$ cat src/rtl/key_frame_transmitter.sv
// Serial sender for the access-key frame: KEY_WIDTH secret bits (LSB first) then one MODE bit.
// Latency: first frame bit appears on the cycle after Start is sampled; all outputs registered.
// No backpressure: Start is honoured only in IDLE, never queued; Abort cuts a frame short.
//
// Ports:
//   Clk, Reset         rising-edge clock, asynchronous active-high reset
//   Start, ModeReq     frame request and the MODE bit captured with it
//   Abort              cancel the frame in progress (SEND only)
//   ValidCmd, InputKey serial frame strobe and data bit (InputKey=0 when ValidCmd=0)
//   Busy, Done         high in SEND/GAP; one-cycle pulse after a completed frame
module key_frame_transmitter #(
  parameter int                    KEY_WIDTH  = 4,
  parameter logic [KEY_WIDTH-1:0]  SECRET     = 4'b0101,
  parameter int                    GAP_CYCLES = 2
) (
  input  logic Clk,
  input  logic Reset,
  input  logic Start,
  input  logic ModeReq,
  input  logic Abort,
  output logic ValidCmd,
  output logic InputKey,
  output logic Busy,
  output logic Done
);

  localparam int CW = $clog2(KEY_WIDTH + 1);
  localparam int GW = (GAP_CYCLES > 1) ? $clog2(GAP_CYCLES) : 1;
  localparam logic [CW-1:0] LAST_BIT = CW'(KEY_WIDTH);
  localparam logic [GW-1:0] GAP_LAST = GW'(GAP_CYCLES - 1);

  typedef enum logic [1:0] {IDLE, SEND, GAP} state_t;

  state_t          state, state_nxt;
  logic [CW-1:0]   bit_cnt, bit_cnt_nxt;
  logic [GW-1:0]   gap_cnt, gap_cnt_nxt;
  logic            mode, mode_nxt;
  logic            valid_nxt, key_nxt, busy_nxt, done_nxt;
  logic [CW-1:0]   bit_inc;
  logic            secret_bit;

  assign bit_inc = bit_cnt + 1'b1;

  // Secret bit for the next frame position; bit_inc can reach LAST_BIT, which is
  // beyond the secret and is served by the captured mode instead.
  always_comb begin
    secret_bit = 1'b0;
    for (int k = 0; k < KEY_WIDTH; k++) begin
      if (bit_inc == CW'(k)) secret_bit = SECRET[k];
    end
  end

  always_comb begin
    state_nxt   = state;
    bit_cnt_nxt = bit_cnt;
    gap_cnt_nxt = gap_cnt;
    mode_nxt    = mode;
    valid_nxt   = 1'b0;
    key_nxt     = 1'b0;
    busy_nxt    = 1'b0;
    done_nxt    = 1'b0;
    case (state)
      IDLE: begin
        // Start beats a simultaneous Abort here: Abort only matters in SEND.
        if (Start) begin
          state_nxt   = SEND;
          bit_cnt_nxt = '0;
          mode_nxt    = ModeReq;
          valid_nxt   = 1'b1;
          key_nxt     = SECRET[0];
          busy_nxt    = 1'b1;
        end
      end
      SEND: begin
        busy_nxt = 1'b1;
        if (Abort || bit_cnt == LAST_BIT) begin
          // Abort wins over the last-bit edge, so Done only follows a full frame.
          state_nxt   = GAP;
          gap_cnt_nxt = '0;
          done_nxt    = !Abort;
        end else begin
          bit_cnt_nxt = bit_inc;
          valid_nxt   = 1'b1;
          key_nxt     = (bit_inc == LAST_BIT) ? mode : secret_bit;
        end
      end
      GAP: begin
        if (gap_cnt == GAP_LAST) begin
          state_nxt = IDLE;
        end else begin
          gap_cnt_nxt = gap_cnt + 1'b1;
          busy_nxt    = 1'b1;
        end
      end
      default: state_nxt = IDLE;
    endcase
  end

  always_ff @(posedge Clk or posedge Reset) begin
    if (Reset) begin
      state    <= IDLE;
      bit_cnt  <= '0;
      gap_cnt  <= '0;
      mode     <= 1'b0;
      ValidCmd <= 1'b0;
      InputKey <= 1'b0;
      Busy     <= 1'b0;
      Done     <= 1'b0;
    end else begin
      state    <= state_nxt;
      bit_cnt  <= bit_cnt_nxt;
      gap_cnt  <= gap_cnt_nxt;
      mode     <= mode_nxt;
      ValidCmd <= valid_nxt;
      InputKey <= key_nxt;
      Busy     <= busy_nxt;
      Done     <= done_nxt;
    end
  end

endmodule

$ cat config.mk
export PLATFORM = asap7
export DESIGN_NAME = key_frame_transmitter
export DESIGN_NICKNAME = d
export VERILOG_FILES = /design/src/rtl/key_frame_transmitter.sv
export SDC_FILE = /design/constraint.sdc
export NUM_CORES = 1
export LEC_CHECK = 0
export BUFFER_PORTS_ARGS = -buffer_cell BUFx2_ASAP7_75t_R
export CAP_MARGIN = 20
export CELL_PAD_IN_SITES_DETAIL_PLACEMENT = 1
export CELL_PAD_IN_SITES_GLOBAL_PLACEMENT = 1
export CORE_UTILIZATION = 43
export CORNER = TC
export CTS_CLUSTER_SIZE = 12
export DETAILED_ROUTE_END_ITERATION = 10
export HOLD_SLACK_MARGIN = 3.0
export PLACE_DENSITY_LB_ADDON = 0.25
export REMOVE_ABC_BUFFERS = 1
export SYNTH_ARGS = -nofsm -noshare
export SYNTH_HDL_FRONTEND = slang
export SYNTH_SLANG_ARGS = --single-unit
$ cat constraint.sdc
# times in ps, capacitances in fF
create_clock -name Clk -period 290 [get_ports Clk]
set_clock_uncertainty 5 [all_clocks]
set_input_delay 29 -clock Clk [delete_from_list [all_inputs] [get_ports Clk]]
set_output_delay 29 -clock Clk [all_outputs]
set_load 3 [all_outputs]
==> flow_metrics.env, run 1 <==
export IMPL_synth_area_per_cell_um2=0.1466
export IMPL_yosys_register_bits=11
export IMPL_syn2layout_area_growth_pct=27.96
export IMPL_cts_made_buffers=3
export IMPL_r2r_end="bit_cnt[1]"
export IMPL_synth_area_um2=7.771
export IMPL_cp_start_kind="flop"
export IMPL_drv_cap=0
export IMPL_antenna_left=0
export IMPL_final_common_cell="BUFx2"
export IMPL_wl_per_cell_um=1.467
export IMPL_die_x_um=6.251
export IMPL_path_clk_slew_ps=22
export IMPL_reg2reg_slack_ps=71
export IMPL_grt_pass1_wl_um=245
export IMPL_rows=15
export IMPL_crit_type="flop to flop"
export IMPL_tns_ps=0
export IMPL_htree_levels=1
export IMPL_die_y_um=6.251
export IMPL_core_um2=17.06
export IMPL_fin_area_um2=9.944
export IMPL_rsz0062_at_grt="no"
export IMPL_ys_seq_area_share_pct=53.66
export IMPL_n_antenna_cell=0
export IMPL_hpwl_um=117.1
export IMPL_avgViaCountPerCell=5.343
export IMPL_r2r_start="state[1]"
export IMPL_grt_pass1_vias=566
export IMPL_vdd_drop_max_uv=4180
export IMPL_finalCriticalPeriod_ps=218.6
export IMPL_grt_overflow_total=0
export IMPL_dr_pass1_iters=2
export IMPL_ios=9
export IMPL_total_leakage_power_nw=6.030
export IMPL_wirelength_m2_um=47
export IMPL_hold_end="mode"
export IMPL_drive_gt1_share_pct=33.33
export IMPL_finalCritPeriodShare_pct=75.38
export IMPL_total_power_uw=196.5
export IMPL_dr_wl_m4_um=12
export IMPL_globalplace_congestion=0.4594
export IMPL_track_usage_pct=5.476
export IMPL_worstMarginPinSlew_ps=89.93
export IMPL_cts_root_buf="BUFx2"
export IMPL_drt_iter0_markers=9
export IMPL_crit_fanout=6
export IMPL_slew_headroom_pct=71.90
export IMPL_syn_inst=53
export IMPL_finalWirelength_um=154
export IMPL_crit_arrival_ps=250
export IMPL_pre_cts_ws_ps=68.57
export IMPL_ff2ff_path_depth=4
export IMPL_crit_required_ps=321
export IMPL_start_util_pct=45.55
export IMPL_tritoncts="built"
export IMPL_cp_end_kind="flop"
export IMPL_vias=561
export IMPL_post_cts_resized=0
export IMPL_cts_sinks=11
export IMPL_mostFrequentLayoutCells="13 x BUFx2, 11 x DFFASRHQNx1, 11 x TIEHIx1, 10 x INVx1, 5 x AND3x1"
export IMPL_cts_buffer_depth=2
export IMPL_drc_errors=0
export IMPL_insertion_delay_ps=41
export IMPL_port_buffers=8
export IMPL_worst_slack_ps=71.39
export IMPL_wl_m3_um=89
export IMPL_hold_viol_final=0
export IMPL_synth_cell_types=17
export IMPL_hold_class="input pin to flop"
export IMPL_setup_viol=0
export IMPL_fmax_ghz=4.574
export IMPL_final_max_slew_violation_count=0
export IMPL_powerDensity_nw_per_um2=19760
export IMPL_status="completed"
export IMPL_fp_dieArea_um2=39.08
export IMPL_place_area_um2=9.579
export IMPL_worstHoldStart="ModeReq"
export IMPL_grt_start_max_net_pins=12
export IMPL_yosys_warnings=1
export IMPL_whs_path_depth=2
export IMPL_nNetsFinal=81
-- per-stage QoR --
stage          util, %  std cells  hold slack (ps)
3_3_place_gp     56.15        100            48.02
4_1_cts          58.29        105            4.793
3_5_place_dp     56.15        100            47.82
2_1_floorplan        -         62            25.60
5_1_grt          58.29        105            3.142
6_report         58.29        105            3.581
-- timing repair --
| action | 4_1_cts | 5_1_grt |
|---|---|---|
| setup buffers | 0 | 0 |
| hold buffers | 1 | 0 |
| hold endpoints to repair | 5 | 0 |
-- flip-flops by register name (all words and copies together) (netlist names) --
signal	flops
bit_cnt	3
state	2
Busy	1
gap_cnt	1
mode	1
ValidCmd	1
Done	1
InputKey	1
-- worst max-delay path, stage by stage, from the launching register on --
cell and delay (ps):
DFFASRHQNx1 83, INVx3 16, OR3x2 43, OR2x2 33, AO32x1 34
-- cell type report --
cell class / count / area, um2
timing repair buffer: 9 / 0.6561
sequential: 11 / 4.170
tap: 30 / 0.8748
tie: 11 / 0.4811
inverter: 11 / 0.5103
multi-input combinational: 29 / 2.960
fill: 128 / 7.115
clock buffer: 4 / 0.2916
-- routing by layer --
layer / vias up / GRT usage (%) / part of all wire (%)
M1: 204 / - / -
M2: 319 / 9.081 / 31
M3: 32 / 13.35 / 58
M4: 6 / 1.622 / 7.8
M5: 0 / 2.257 / 3.2
M6: 0 / 0 / 0
M7: - / 0 / 0
-- worst max path at each step --
stage                  start          to  slack, ps  cells after the start
floorplan           state[1]  bit_cnt[0]         75                      4
global placement    state[1]  bit_cnt[0]         72                      4
detailed placement  state[1]  bit_cnt[0]         69                      4
CTS                 state[1]    InputKey         71                      4
global route        state[1]  bit_cnt[0]         66                      4
finish              state[1]  bit_cnt[1]         71                      4
-- kinds of logic (layout without fill, tap and decap cells) --
logic type / after synthesis / count (layout) / synth area share, %
xor gates and xnor gates: 2 / 2 / 4.128
and+or+nand+nor: 17 / 17 / 19.89
DFF: 11 / 11 / 53.66
AOI/OAI and AO/OA: 10 / 10 / 14.07
buffers and inverters: 12 / 24 / 7.692
other: 1 / 11 / 0.5629
-- where the power goes --
group | switching (mW) | total [mW] | leakage [nW] | internal (mW)
combinational | 0.0440 | 0.0841 | 3.96 | 0.0401
clock | 0.0150 | 0.0289 | 0.273 | 0.0140
sequential | 0.0165 | 0.0834 | 1.80 | 0.0670
-- cells in the mapped netlist --
master / instances / area, um2
OAI21x1: 3 / 0.3499
INVx3: 1 / 0.07290
AOI21x1: 1 / 0.1166
OR2x2: 3 / 0.2624
BUFx3: 1 / 0.08748
DFFASRHQNx1: 11 / 4.170
OA21x2: 3 / 0.3062
OR3x2: 1 / 0.1021
AND2x2: 2 / 0.1750
INVx1: 10 / 0.4374
NAND2x1: 3 / 0.2624
AO32x1: 2 / 0.2333
AO21x1: 1 / 0.08748
XNOR2x2: 2 / 0.3208
TIEHIx1: 1 / 0.04374
AND3x1: 5 / 0.4374
OR4x1: 3 / 0.3062
Power figures use the tool's default switching activity.
==> inputs of run 2 (changes only) <==
Clock period 290 ps to 210 ps, I/O delays scaled along.
==> flow_metrics.env, run 2 (synthesized netlist as in run 1, its figures left out) <==
export IMPL_drv_cap=0
export IMPL_rows=15
export IMPL_vdd_drop_max_uv=6258
export IMPL_total_leakage_power_nw=7.182
export IMPL_grt_start_max_net_pins=12
export IMPL_p_int_uw=186.3
export IMPL_die_y_um=6.251
export IMPL_grt_pass1_wl_um=255
export IMPL_power_frac_seq_pct=37.4
export IMPL_crit_type="flop to flop"
export IMPL_ios=9
export IMPL_grt_pass1_vias=580
export IMPL_final_max_slew_violation_count=0
export IMPL_cts_buffer_depth=2
export IMPL_largest_reg_flops=3
export IMPL_port_buffers=8
export IMPL_path_clk_slew_ps=22
export IMPL_crit_required_ps=239
export IMPL_dr_pass1_iters=2
export IMPL_m4_usage_pct=2.897
export IMPL_tns_ps=0
export IMPL_cts_sinks=11
export IMPL_swShare_pct=36.87
export IMPL_hold_viol_final=0
export IMPL_total_power_uw=295.1
export IMPL_syn2layout_area_growth_pct=38.46
export IMPL_finalWirelength_um=156
export IMPL_start_util_pct=45.55
export IMPL_hpwl_um=122.1
export IMPL_grt_util_m2_pct=9.524
export IMPL_fp_dieArea_um2=39.08
export IMPL_drive_gt1_share_pct=41.67
export IMPL_fin_util_pct=63.08
export IMPL_antenna_left=0
export IMPL_setup_viol=0
export IMPL_cts_root_buf="BUFx2"
export IMPL_grt_overflow_total=0
export IMPL_final_common_cell="BUFx2"
export IMPL_finalCriticalPeriod_ps=202.7
export IMPL_pre_cts_ws_ps=4.371
export IMPL_combPwrFrac_pct=49.2
export IMPL_cts_made_buffers=3
export IMPL_clockPowerShare_pct=13.4
export IMPL_gr_max_usage_layer="M3"
export IMPL_top_regs="bit_cnt: 3 flops, state: 2 flops"
export IMPL_grt_util_m3_pct=13.17
export IMPL_whs_ps=9.442
export IMPL_vias=584
export IMPL_core_um2=17.06
export IMPL_drt_iter0_markers=1
export IMPL_nNetsFinal=90
export IMPL_rsz0062_at_grt="no"
export IMPL_htree_levels=1
export IMPL_die_x_um=6.251
export IMPL_status="completed"
export IMPL_tritoncts="built"
export IMPL_wl_per_cell_um=1.368
export IMPL_p_switching_uw=108.8
export IMPL_finalCritPeriodShare_pct=96.51
export IMPL_track_usage_pct=5.700
export IMPL_worst_slack_ps=7.331
export IMPL_worstMarginPinSlew_ps=90.77
export IMPL_globalplace_congestion=0.4700
export IMPL_slew_headroom_pct=71.63
export IMPL_regMostFlops="bit_cnt"
export IMPL_powerDensity_nw_per_um2=27430
export IMPL_cp_end_kind="flop"
export IMPL_fmax_ghz=4.934
export IMPL_crit_arrival_ps=232
export IMPL_avgViaCountPerCell=5.123
export IMPL_hold_class="input pin to flop"
export IMPL_cp_start_kind="flop"
export IMPL_mostFrequentLayoutCells="15 x BUFx2, 11 x DFFASRHQNx1, 11 x TIEHIx1, 10 x INVx1, 7 x BUFx3"
export IMPL_n_antenna_cell=0
export IMPL_drc_errors=0
export IMPL_crit_fanout=5
export IMPL_insertion_delay_ps=40
-- run 2: power groups by stage --
stage / clock (mW) / sequential [mW] / combinational, mW
after floorplan: 0 / 0.113 / 0.0958
after global placement: 0 / 0.112 / 0.129
after detailed placement: 0 / 0.112 / 0.131
after CTS: 0.0404 / 0.111 / 0.133
after global routing: 0.0427 / 0.112 / 0.151
final: 0.0397 / 0.110 / 0.145
-- run 2: area by class of cell --
cell class              instances  area, um2
clock buffers                   4     0.2916
well taps                      30     0.8748
tie cells                      11     0.4811
inverters                      11     0.5103
multi-input cells              29      3.018
flip-flops and latches         11      4.170
repair buffers                 18      1.414
fillers                       143      6.299
-- run 2: stage by stage --
stage	instances	cell area [um2]
3_3_place_gp	104	9.929
3_5_place_dp	104	9.929
2_1_floorplan	62	8.121
6_report	114	10.76
5_1_grt	114	10.76
4_1_cts	111	10.44
-- run 2: what timing repair did --
item	4_1_cts	5_1_grt
hold buffers	3	0
setup endpoints to repair	0	2
setup buffers	0	3
resized for setup	0	1
hold endpoints to repair	13	0
-- run 2: per-layer routing --
metal  up-vias  part of all wire, %  routed length, um
M1         222                    -                  -
M2         318                   30                 47
M3          36                   56                 88
M4           8                   10                 16
M5           0                  2.6                  4
M6           0                    0                  0
M7           -                    0                  0
-- run 2: path summary, 6_finish.rpt --
| check | start | to | slack [ps] | cells after the start |
|---|---|---|---|---|
| max | state[1] | bit_cnt[2] | 7 | 4 |
| min | Start | bit_cnt[1] | 9 | 3 |
| max reg2reg | state[1] | bit_cnt[2] | 7 | 4 |
| min reg2reg | mode | mode | 65 | 2 |
| max in group asynchronous | Reset | bit_cnt[2] | 167 | 3 |
| min in group asynchronous | Reset | Busy | 9 | 3 |
-- run 2: worst max-delay path, stage by stage, from the launching register on --
cell and delay (ps):
DFFASRHQNx1 69, INVx3 14, OR3x2 42, OR2x2 33, AO32x1 33
